**config.mk**
```make
export PLATFORM = ihp-sg13g2
export DESIGN_NAME = unary2binary
export DESIGN_NICKNAME = d
export VERILOG_FILES = /design/src/rtl/unary2binary.sv
export SDC_FILE = /design/constraint.sdc
export NUM_CORES = 1
export LEC_CHECK = 0
export ABC_AREA = 1
export BUFFER_PORTS_ARGS = -buffer_cell sg13g2_buf_2
export CORE_AREA = 20 20 83 86
export CTS_CLUSTER_DIAMETER = 120
export DETAILED_ROUTE_END_ITERATION = 7
export DIE_AREA = 0 0 103 106
export GPL_ROUTABILITY_DRIVEN = 1
export PLACE_DENSITY = 0.54
export SLEW_MARGIN = 20
export SYNTH_ARGS = -nofsm -noshare
export SYNTH_HDL_FRONTEND = slang
export SYNTH_SLANG_ARGS = --single-unit
```
**constraint.sdc**
```tcl
create_clock -name aclk -period 1.1 [get_ports aclk]
set_clock_uncertainty 0.2 [all_clocks]
set_input_delay 0 -clock aclk [delete_from_list [all_inputs] [get_ports aclk]]
set_output_delay 0 -clock aclk [all_outputs]
set_load 0.01 [all_outputs]
```
**src/rtl/unary2binary.sv**
```systemverilog
// Temporal-code decoder: samples a unary spike line once per slot over a gamma
// cycle and emits the recovered binary value with a one-cycle valid strobe.
module unary2binary #(
  parameter int GAMMA_CYCLE_WIDTH = 16,
  parameter int PULSE_WIDTH       = 8,
  parameter int OUTPUT_WIDTH      = $clog2(GAMMA_CYCLE_WIDTH),
  parameter int MODE              = 0
) (
  input  logic                    aclk,
  input  logic                    grst,
  input  logic                    unary_input,
  output logic [OUTPUT_WIDTH-1:0] binary_output,
  output logic                    no_edge,
  output logic                    valid
);

  // The pulse-width accumulator must hold a full gamma of ones before saturation.
  localparam int ACC_MAX = (PULSE_WIDTH > GAMMA_CYCLE_WIDTH) ? PULSE_WIDTH : GAMMA_CYCLE_WIDTH;
  localparam int ACC_W   = $clog2(ACC_MAX + 1);
  localparam logic [OUTPUT_WIDTH-1:0] LAST_SLOT = OUTPUT_WIDTH'(GAMMA_CYCLE_WIDTH - 1);
  localparam logic [ACC_W-1:0]        ACC_SAT   = ACC_W'(GAMMA_CYCLE_WIDTH - 1);

  logic [OUTPUT_WIDTH-1:0] slot;
  logic                    prev_sample;
  logic                    edge_seen;
  logic [OUTPUT_WIDTH-1:0] event_slot;
  logic [ACC_W-1:0]        acc;

  logic                    prev_eff;
  logic                    hit;
  logic                    edge_next;
  logic [OUTPUT_WIDTH-1:0] event_next;
  logic [ACC_W-1:0]        acc_next;
  logic [OUTPUT_WIDTH-1:0] result;
  logic                    result_no_edge;
  logic                    last;

  always_comb begin
    prev_eff       = 1'b0;
    hit            = 1'b0;
    edge_next      = edge_seen;
    event_next     = event_slot;
    acc_next       = acc;
    result         = '0;
    result_no_edge = 1'b0;
    last           = (slot == LAST_SLOT);

    // History never crosses the gamma boundary, so slot 0 sees a low predecessor.
    prev_eff = (slot == '0) ? 1'b0 : prev_sample;
    if (MODE == 0) begin
      hit = unary_input & ~prev_eff;
    end else if (MODE == 1) begin
      hit = ~unary_input & prev_eff;
    end
    edge_next  = edge_seen | hit;
    event_next = (hit && !edge_seen) ? slot : event_slot;
    acc_next   = acc + ACC_W'(unary_input);

    if (MODE == 2) begin
      result = (acc_next > ACC_SAT) ? LAST_SLOT : acc_next[OUTPUT_WIDTH-1:0];
    end else begin
      result         = edge_next ? event_next : '0;
      result_no_edge = ~edge_next;
    end
  end

  always_ff @(posedge aclk) begin
    if (grst) begin
      slot          <= '0;
      prev_sample   <= 1'b0;
      edge_seen     <= 1'b0;
      event_slot    <= '0;
      acc           <= '0;
      binary_output <= '0;
      no_edge       <= 1'b0;
      valid         <= 1'b0;
    end else begin
      slot  <= slot + 1'b1;
      valid <= last;
      if (last) begin
        binary_output <= result;
        no_edge       <= result_no_edge;
        prev_sample   <= 1'b0;
        edge_seen     <= 1'b0;
        event_slot    <= '0;
        acc           <= '0;
      end else begin
        prev_sample <= unary_input;
        edge_seen   <= edge_next;
        event_slot  <= event_next;
        acc         <= acc_next;
      end
    end
  end

endmodule

```
==> metrics.cfg, run 1 <==
[layout]
antennaDiodeCount=0
final_util=0.443
drive_gt1_frac=0.322
nets=123
syn2layout_area_growth_pct=32.3

[floorplan]
die_width_microns=103
rows=16
tap_cells=0
design.core.area_sq_mm=0.00377
die_h_microns=106
die_area_sq_mm=0.0109
pin_count=9
start_util=0.335

[timing]
setup_violations=0
drv_slew=0
whs_ns=0.0857
tightest_slew_ns=0.167
hold_viol=0
clock.fmax_mhz=918
rsz0062_at_grt=true
min_period_over_period=0.990
relSlewSlack=0.933
drv_fanout=0
min_period_ns=1.09
finalSetupTns_ns=0

[detailed_routing]
dr.pass1.iters=3
post-route-drc-count=0
first_iter_violations=40
ant_nets=0
wl_metal2_microns=1140
top_layer=Metal4
post_drt_wl_per_cell_microns=16.8
vias=542
wl_metal4_microns=7
wl_microns=1980
dr_wl_metal3_microns=838
via_per_inst=4.59

[power]
clkPwrFrac=0.197
p_sw_uw=173
p_int_uw=924
power.total_uw=1100
pwr-share-comb=0.064
p_leak_uw=0.137
irDropWorstVdd_mv=7.01
swShare=0.157
p_seq_frac=0.739
power.density_mw_per_mm2=656

[clock_tree]
clkLatencyLatePin_ns=0.19
htreeDepth=2
clk_pin_slew_ns=0.05
cts.sinks=16
cts_root_buffer=buf_2
cts_made_buffers=5
cts_tree=built
clockBufferDepth=2

[min_path]
min_to=slot[0]$_SDFF_PP0_
min_path_cells=1
holdCritStartpoint=slot[0]$_SDFF_PP0_
hold_path.class=flop to flop

[status]
status=finished clean

[logic_synthesis]
ys_ff_latch=16
yosys_warnings=1
synthTopCellsByArea=dfrbpq_1, nand2_1, nor2_2
synth-seq-area-share=0.621
synth_top_cell_by_area=dfrbpq_1
yosysTopAreaCellShare=0.621
avgSynthCellArea_sq_um=17.1
syn_area_sq_mm=0.00126
netlist_instances=74
netlist-cell-type-count=15

[worst_setup_path]
cp.arrival_ns=0.96
crit_type=flop to flop
startpoint_type=flop
r2r_slack_ns=0.01
cpPeakStageDelay_ns=0.20
rr_endpoint=binary_output[3]$_SDFFE_PP0P_
cpMostUsedCell=nand2_2
regToRegStartpoint=slot[1]$_SDFF_PP0_
end_kind=flop
r2r_cells=8
crit_fanout=5
critical_path_required_ns=0.98
slowest_stage=dfrbpq_2
crit_path_cell_trace=nor2_2 -> nand2_2 -> nand2_2 -> buf_2 -> nand4_1 -> nand2_2 -> nand2_2 -> nand2_1

[placement]
dp_hpwl_microns=1400
place_congestion=0.472
port_buffers=8

[global_routing]
grt_pass1_vias=549
antenna_found_initial=0
grtUsageTotal=0.0297
grt_pass1_wl_microns=3260
grt-ovfl-total=0
grt_max_degree=8

[flow_run]
drv_cap=0

power groups by stage:
stage | clock network, uW | logic (uW) | registers, uW
final | 217 | 69.8 | 811
after global routing | 252 | 79.6 | 810
after CTS | 227 | 56.3 | 809
after detailed placement | 0 | 51.8 | 819
after global placement | 0 | 51.5 | 819
after floorplan | 0 | 35.2 | 818
Yosys cell counts:
library cell / number
nor3_1: 2
tiehi: 1
dfrbpq_1: 16
nand2_2: 3
inv_2: 1
inv_1: 6
a21oi_1: 5
nand2b_2: 1
nand4_1: 4
nand2_1: 24
nor2b_1: 1
nor2_1: 3
o21ai_1: 1
nand3_1: 1
nor2_2: 5
registers in the layout, summed over array words and instances, names as in the netlist:
name,flops
edge_seen,1
prev_sample,1
event_slot,4
no_edge,1
valid,1
binary_output,4
slot,4
critical path, delay by kind of cell, from the launching register on:
family	cells	cell delay, ns
and+or+nand+nor	7	0.48
DFF	1	0.20
buffers and inverters	1	0.09
repair_timing:
item,4_1_cts,5_1_grt
setup endpoints to repair,3,5
endpoints found under the hold margin,16,0
gates resized for setup,2,11
hold buffers,2,0
setup buffers,0,9
pin swaps,0,10
worst max-delay path by stage:
stage                       start                             to  slack [ns]  depth (start not counted)
4_1_cts        slot[1]$_SDFF_PP0_  binary_output[2]$_SDFFE_PP0P_        0.02                          8
5_1_grt        slot[1]$_SDFF_PP0_  binary_output[2]$_SDFFE_PP0P_       -0.06                          9
3_3_place_gp   slot[0]$_SDFF_PP0_  binary_output[2]$_SDFFE_PP0P_        0.02                          8
6_report       slot[1]$_SDFF_PP0_  binary_output[3]$_SDFFE_PP0P_        0.01                          8
3_5_place_dp   slot[1]$_SDFF_PP0_  binary_output[2]$_SDFFE_PP0P_        0.01                          8
2_1_floorplan  slot[0]$_SDFF_PP0_  binary_output[0]$_SDFFE_PP0P_        0.11                          8
metal layers:
layer | track usage | up-vias
Metal1 | - | 319
Metal3 | 0.0471 | 2
Metal2 | 0.0759 | 221
Metal4 | 0 | 0
Metal5 | 0 | -
area by class of cell:
class	instances	area [sq um]
Tie cell	16	116
Fill cell	243	2100
Clock buffer	5	45.4
Timing Repair Buffer	24	220
Inverter	7	39.9
Multi-Input combinational cell	50	461
Sequential cell	16	789
cell usage in the layout, fill, tap and decap left out, types with 2 or more instances in the layout:
master,count
a21oi_1,5
buf_1,10
buf_2,16
dfrbpq_1,13
dfrbpq_2,3
dlygate4sd3_1,2
inv_1,6
nand2_1,16
nand2_2,11
nand4_1,4
nor2_1,3
nor2_2,5
nor3_1,2
tiehi,16
per-stage QoR:
step / worst slack, ns / area, sq um / instances
floorplan: 0.112 / 1370 / 89
global route: -0.0636 / 1670 / 118
finish: 0.0108 / 1670 / 118
detailed placement: 0.0127 / 1480 / 102
global placement: 0.0152 / 1480 / 102
CTS: 0.0182 / 1560 / 109
cell families after synthesis:
| logic type | share of synthesized area |
|---|---|
| and+or+nand+nor | 0.299 |
| AOI/OAI and AO/OA | 0.0431 |
| buffers and inverters | 0.0316 |
| other | 0.00575 |
| DFF | 0.621 |
(Power assumes the default switching activity.)
==> run 2, diff against run 1 <==
- CTS_BUF_LIST: not set -> sg13g2_buf_4 sg13g2_buf_8
- GPL_TIMING_DRIVEN: not set -> 0
==> run 2 against run 1 <==
Global-route usage barely moved. Register-to-register slack improved by 0.03 ns. Sequential share of layout area increased by 0.52 points. Wire length down 2.6%. Die area stayed put. Final cell count is 5.9% lower. Combinational power is 5.9% lower. Flip-flop and latch count unchanged. Non-clock buffer count fell by 7. Worst hold slack improved by 0.0074 ns. Clock power up 40%. Critical endpoint is now binary_output[2]$_SDFFE_PP0P_. Largest cell class unchanged. Largest power group unchanged.
==> metrics.cfg, run 2 (synthesis results as in run 1) <==
[global_routing]
grt-ovfl-total=0  ; unchanged
antenna_found_initial=0  ; unchanged
grt_max_degree=8  ; unchanged
grt_pass1_wl_microns=3130  ; was 3260 microns
grtUsageTotal=0.0294  ; was 0.0297
grt_pass1_vias=528  ; was 549

[timing]
clock.fmax_mhz=943  ; was 918 MHz
relSlewSlack=0.933  ; about the same
rsz0062_at_grt=true  ; unchanged
tightest_slew_ns=0.168  ; was 0.167 ns
whs_ns=0.0931  ; was 0.0857 ns
min_period_over_period=0.964  ; was 0.990
hold_viol=0  ; unchanged
min_period_ns=1.06  ; was 1.09 ns
drv_fanout=0  ; unchanged
drv_slew=0  ; unchanged
setup_violations=0  ; unchanged

[clock_tree]
clkLatencyLatePin_ns=0.19  ; about the same
htreeDepth=2  ; unchanged
clk_pin_slew_ns=0.04  ; was 0.05 ns
clockBufferDepth=2  ; unchanged
cts_made_buffers=5  ; unchanged
cts.sinks=16  ; unchanged
cts_tree=built  ; unchanged
cts_root_buffer=buf_4  ; was buf_2

[floorplan]
die_h_microns=106  ; unchanged
tap_cells=0  ; unchanged
design.core.area_sq_mm=0.00377  ; unchanged
rows=16  ; unchanged
die_area_sq_mm=0.0109  ; unchanged
die_width_microns=103  ; unchanged
start_util=0.335  ; unchanged
pin_count=9  ; unchanged

[placement]
place_inst=97  ; was 102
port_buffers=8  ; unchanged
place_congestion=0.472  ; about the same
dp_hpwl_microns=1390  ; was 1400 microns

[power]
swShare=0.155  ; was 0.157
irDropWorstVdd_mv=2.48  ; was 7.01 mV
pwr-share-comb=0.055  ; was 0.064
power.density_mw_per_mm2=716  ; was 656 mW/mm^2
p_int_uw=1000  ; was 924 uW
p_seq_frac=0.688  ; was 0.739
clkPwrFrac=0.256  ; was 0.197
p_leak_uw=0.138  ; was 0.137 uW
power.total_uw=1180  ; was 1100 uW
p_sw_uw=183  ; was 173 uW

[flow_run]
drv_cap=0  ; unchanged

[worst_setup_path]
critical_path_required_ns=0.97  ; was 0.98 ns
end_kind=flop  ; unchanged
rr_endpoint=binary_output[2]$_SDFFE_PP0P_  ; was binary_output[3]$_SDFFE_PP0P_
cp.arrival_ns=0.93  ; was 0.96 ns
r2r_slack_ns=0.04  ; was 0.01 ns
startpoint_type=flop  ; unchanged
startpoint=slot[1]$_SDFF_PP0_  ; unchanged
crit_end=binary_output[2]$_SDFFE_PP0P_  ; was binary_output[3]$_SDFFE_PP0P_
crit_fanout=6  ; was 5
crit_type=flop to flop  ; unchanged
r2r_cells=9  ; was 8
regToRegStartpoint=slot[1]$_SDFF_PP0_  ; unchanged

[detailed_routing]
first_iter_violations=25  ; was 40
post-route-drc-count=0  ; unchanged
wl_metal2_microns=1180  ; was 1140 microns
wl_metal4_microns=21  ; was 7 microns
dr.pass1.iters=4  ; was 3
via_per_inst=4.75  ; was 4.59
ant_nets=0  ; unchanged
wl_microns=1930  ; was 1980 microns
post_drt_wl_per_cell_microns=17.4  ; was 16.8 microns
vias=527  ; was 542
dr_wl_metal3_microns=734  ; was 838 microns

[layout]
final_cell_mix=tiehi, nand2_1, nand2_2, dfrbpq_1, buf_2  ; was nand2_1, tiehi, buf_2, dfrbpq_1, nand2_2
nets=116  ; was 123
top_regs=binary_output: 4 flops, event_slot: 4 flops, slot: 4 flops  ; unchanged
antennaDiodeCount=0  ; unchanged
final_common_cell=tiehi
instances_no_fill=111  ; was 118
drive_gt1_frac=0.351  ; was 0.322
syn2layout_area_growth_pct=30.9  ; was 32.3%
final_util=0.438  ; was 0.443

[min_path]
hold_path.class=flop to flop  ; unchanged

[status]
status=finished clean  ; unchanged

## run 2: worst min-delay path by stage
stage                                       start                             to  slack [ns]  depth (start not counted)
floorplan                                    grst             slot[0]$_SDFF_PP0_       -0.15                          1
CTS                            slot[0]$_SDFF_PP0_             slot[0]$_SDFF_PP0_        0.08                          1
global route             event_slot[1]$_SDFF_PP0_       event_slot[1]$_SDFF_PP0_        0.12                          2
detailed placement                           grst             slot[0]$_SDFF_PP0_       -0.04                          2
global placement                             grst             slot[0]$_SDFF_PP0_       -0.04                          2
finish              binary_output[1]$_SDFFE_PP0P_  binary_output[1]$_SDFFE_PP0P_        0.09                          2
## run 2: critical path, stage by stage, from the launching register on
cell      delay (ns)
dfrbpq_2        0.20
nor2_2          0.07
nand2_2         0.05
nand2_2         0.06
nand3_1         0.08
buf_4           0.10
nand2_1         0.05
nand2_1         0.05
nand2_1         0.04
nand2_1         0.04
## run 2: per-stage QoR
step	cell area (sq um)	worst slack (ns)	setup TNS, ns
after floorplan	1370	0.112	0
after global placement	1440	-0.0306	-0.0676
after detailed placement	1440	-0.0159	-0.0258
after CTS	1570	0.00432	0
after global routing	1650	-0.0293	-0.0909
final	1650	0.0396	0
## run 2: cell type report
| cell class | count | area (sq um) |
|---|---|---|
| clock buffers | 5 | 72.6 |
| flip-flops and latches | 16 | 789 |
| tie cells | 16 | 116 |
| fillers | 244 | 2120 |
| multi-input cells | 50 | 468 |
| inverters | 7 | 43.5 |
| repair buffers | 17 | 163 |
## run 2: routing by layer
layer,global-route usage,up-vias,part of all wire
Metal3,0.0411,4,0.38
Metal2,0.0828,215,0.61
Metal1,-,308,-
Metal4,0,0,0.011
Metal5,0,-,0
## run 2: what timing repair did
action                                  4_1_cts  5_1_grt
setup buffers                                 1        6
pin swaps                                     1        6
hold buffers                                  2        0
endpoints found under the hold margin        15        0
gates resized for setup                       2       13
endpoints found under the setup margin       10       11
## run 2: power groups by stage
stage / Sequential [uW] / Clock, uW / Combinational [uW]
final: 815 / 304 / 65.7
after global routing: 815 / 339 / 75.2
after CTS: 813 / 316 / 55.1
after detailed placement: 820 / 0 / 47.4
after global placement: 820 / 0 / 46.9
after floorplan: 818 / 0 / 35.2
==> run 3, diff against run 2 <==
- PLACE_DENSITY: 0.54 -> not set
- PLACE_DENSITY_LB_ADDON: not set -> 0.05
- RECOVER_POWER: not set -> 100
==> run 3 against run 2 <==
Wire length grew 13%. Sequential share of layout area decreased by 2.4 points. Combinational power rose by 27%. Final cell count up 8.1%. Largest cell class unchanged. Register-to-register slack got worse by 0.03 ns. Critical path type unchanged. Sequential power hardly changed. Critical endpoint is now slot[1]$_SDFF_PP0_. Power grew 1.1%. Core utilization grew 2.3 points. Global-route usage about the same. Die area unchanged. Worst setup slack lost 0.034 ns. Non-clock buffer count is 9 higher.
==> metrics.cfg, run 3 (synthesis results as in run 1) <==
[global_routing]
grt_pass1_vias=541  ; was 528
grt_max_degree=8  ; unchanged
antenna_found_initial=0  ; unchanged
grtUsageTotal=0.0289  ; was 0.0294
grt_pass1_wl_microns=3200  ; was 3130 microns
grt-ovfl-total=0  ; unchanged

[placement]
port_buffers=8  ; unchanged
dp_hpwl_microns=1390  ; about the same
place_inst=97  ; unchanged
place_congestion=0.473  ; was 0.472

[timing]
min_period_over_period=0.995  ; was 0.964
relSlewSlack=0.928  ; was 0.933
drv_slew=0  ; unchanged
min_period_ns=1.09  ; was 1.06 ns
hold_viol=0  ; unchanged
tightest_slew_ns=0.179  ; was 0.168 ns
rsz0062_at_grt=true  ; unchanged
drv_fanout=0  ; unchanged
finalSetupTns_ns=0  ; unchanged
setup_violations=0  ; unchanged
clock.fmax_mhz=914  ; was 943 MHz

[floorplan]
start_util=0.335  ; unchanged
tap_cells=0  ; unchanged
die_width_microns=103  ; unchanged
die_area_sq_mm=0.0109  ; unchanged
die_h_microns=106  ; unchanged
design.core.area_sq_mm=0.00377  ; unchanged
pin_count=9  ; unchanged
rows=16  ; unchanged

[worst_setup_path]
crit_path_cell_trace=nor2_2 -> buf_1 -> buf_1 -> buf_1 -> buf_1 -> buf_1 -> buf_1 -> buf_2 -> nor3_2  ; was nor2_2 -> nand2_2 -> nand2_2 -> nand3_1 -> buf_4 -> nand2_1 -> nand2_1 -> nand2_1 -> nand2_1
regToRegStartpoint=slot[0]$_SDFF_PP0_  ; was slot[1]$_SDFF_PP0_
critical_path_required_ns=0.97  ; about the same
cpPeakStageDelay_ns=0.20  ; about the same
crit_type=flop to flop  ; unchanged
startpoint=slot[0]$_SDFF_PP0_  ; was slot[1]$_SDFF_PP0_
cp.arrival_ns=0.96  ; was 0.93 ns
r2r_slack_ns=0.006  ; was 0.04 ns
cpMostUsedCell=buf_1  ; was nand2_1
startpoint_type=flop  ; unchanged
end_kind=flop  ; unchanged
slowest_stage=dfrbpq_2  ; unchanged
crit_fanout=4  ; was 6

[detailed_routing]
wl_metal4_microns=5  ; was 21 microns
dr.pass1.iters=4  ; unchanged
ant_nets=0  ; unchanged
dr_wl_metal3_microns=787  ; was 734 microns
post-route-drc-count=0  ; unchanged
vias=551  ; was 527
post_drt_wl_per_cell_microns=18.2  ; was 17.4 microns
via_per_inst=4.59  ; was 4.75
wl_metal2_microns=1390  ; was 1180 microns
wl_microns=2190  ; was 1930 microns
first_iter_violations=36  ; was 25

[power]
p_leak_uw=0.130  ; was 0.138 uW
power.density_mw_per_mm2=688  ; was 716 mW/mm^2
irDropWorstVdd_mv=3.00  ; was 2.48 mV
power.total_uw=1200  ; was 1180 uW

[layout]
multiInputGateArea_sq_um=497  ; was 468 sq um
syn2layout_area_growth_pct=37.8  ; was 30.9%
antennaDiodeCount=0  ; unchanged
top_regs=binary_output: 4 flops, event_slot: 4 flops, slot: 4 flops  ; unchanged
seqCellArea_sq_um=789  ; unchanged
nFillCells=251  ; was 244
final_cell_mix=buf_1, nand2_2, tiehi, dfrbpq_1, nand2_1  ; was tiehi, nand2_1, nand2_2, dfrbpq_1, buf_2
final_common_cell=buf_1  ; was tiehi
nets=125  ; was 116
drive_gt1_frac=0.333  ; was 0.351
instances_no_fill=120  ; was 111

[clock_tree]
cts_made_buffers=5  ; unchanged
cts_tree=built  ; unchanged
cts_root_buffer=buf_4  ; unchanged
clk_pin_slew_ns=0.04  ; about the same
cts.sinks=16  ; unchanged
clockBufferDepth=2  ; unchanged
clkLatencyLatePin_ns=0.18  ; was 0.19 ns
htreeDepth=2  ; unchanged

[status]
status=finished clean  ; unchanged

[flow_run]
drv_cap=0  ; unchanged

[min_path]
holdCritStartpoint=binary_output[0]$_SDFFE_PP0P_  ; was binary_output[1]$_SDFFE_PP0P_
hold_path.class=flop to flop  ; unchanged

==> run 3: repair_timing <==
| action | in CTS | in global routing |
|---|---|---|
| hold buffers | 2 | 0 |
| setup buffers | 1 | 15 |
| pin swaps | 3 | 5 |
| endpoints found under the hold margin | 15 | 0 |
| resized for setup | 3 | 21 |
| endpoints found under the setup margin | 11 | 11 |
==> run 3: through the flow <==
stage | hold slack [ns] | instance area (sq um) | setup WS (ns) | utilization
final | 0.0921 | 1740 | 0.00573 | 0.461
after global routing | 0.112 | 1740 | -0.0639 | 0.461
after CTS | 0.0819 | 1570 | 0.00529 | 0.416
after global placement | -0.0439 | 1440 | -0.0404 | 0.383
after detailed placement | -0.0383 | 1440 | -0.0254 | 0.383
after floorplan | -0.147 | 1370 | 0.112 | -
==> run 3: path summary, 6_finish.rpt <==
check | end | cells past startpoint
setup / recovery | slot[1]$_SDFF_PP0_ | 9
hold / removal | binary_output[0]$_SDFFE_PP0P_ | 2
setup reg to reg | slot[1]$_SDFF_PP0_ | 9
hold reg to reg | binary_output[0]$_SDFFE_PP0P_ | 2
==> run 3: report_power, final <==
part / internal [uW] / switching [uW]
Clock: 166 / 133
Sequential: 807 / 6.84
Combinational: 36.4 / 47.1
Total: 1010 / 187
==> run 3: layout make-up <==
type / count / area share
inverter: 7 / 0.0271
clock buffer: 5 / 0.0417
timing repair buffer: 26 / 0.125
tie: 16 / 0.0667
sequential: 16 / 0.454
multi-input combinational: 50 / 0.286
==> run 3: worst max-delay path: cells and delay by family (launching register included) <==
kind | cells | cell delay (ns)
and+or+nand+nor | 2 | 0.10
buffers and inverters | 7 | 0.48
DFF | 1 | 0.20
==> run 3: routing by layer <==
metal / vias up / part of all wire / global-route usage
Metal1: 324 / - / -
Metal2: 225 / 0.64 / 0.0754
Metal3: 2 / 0.36 / 0.0448
Metal4: 0 / 0.0023 / 0
Metal5: - / 0 / 0
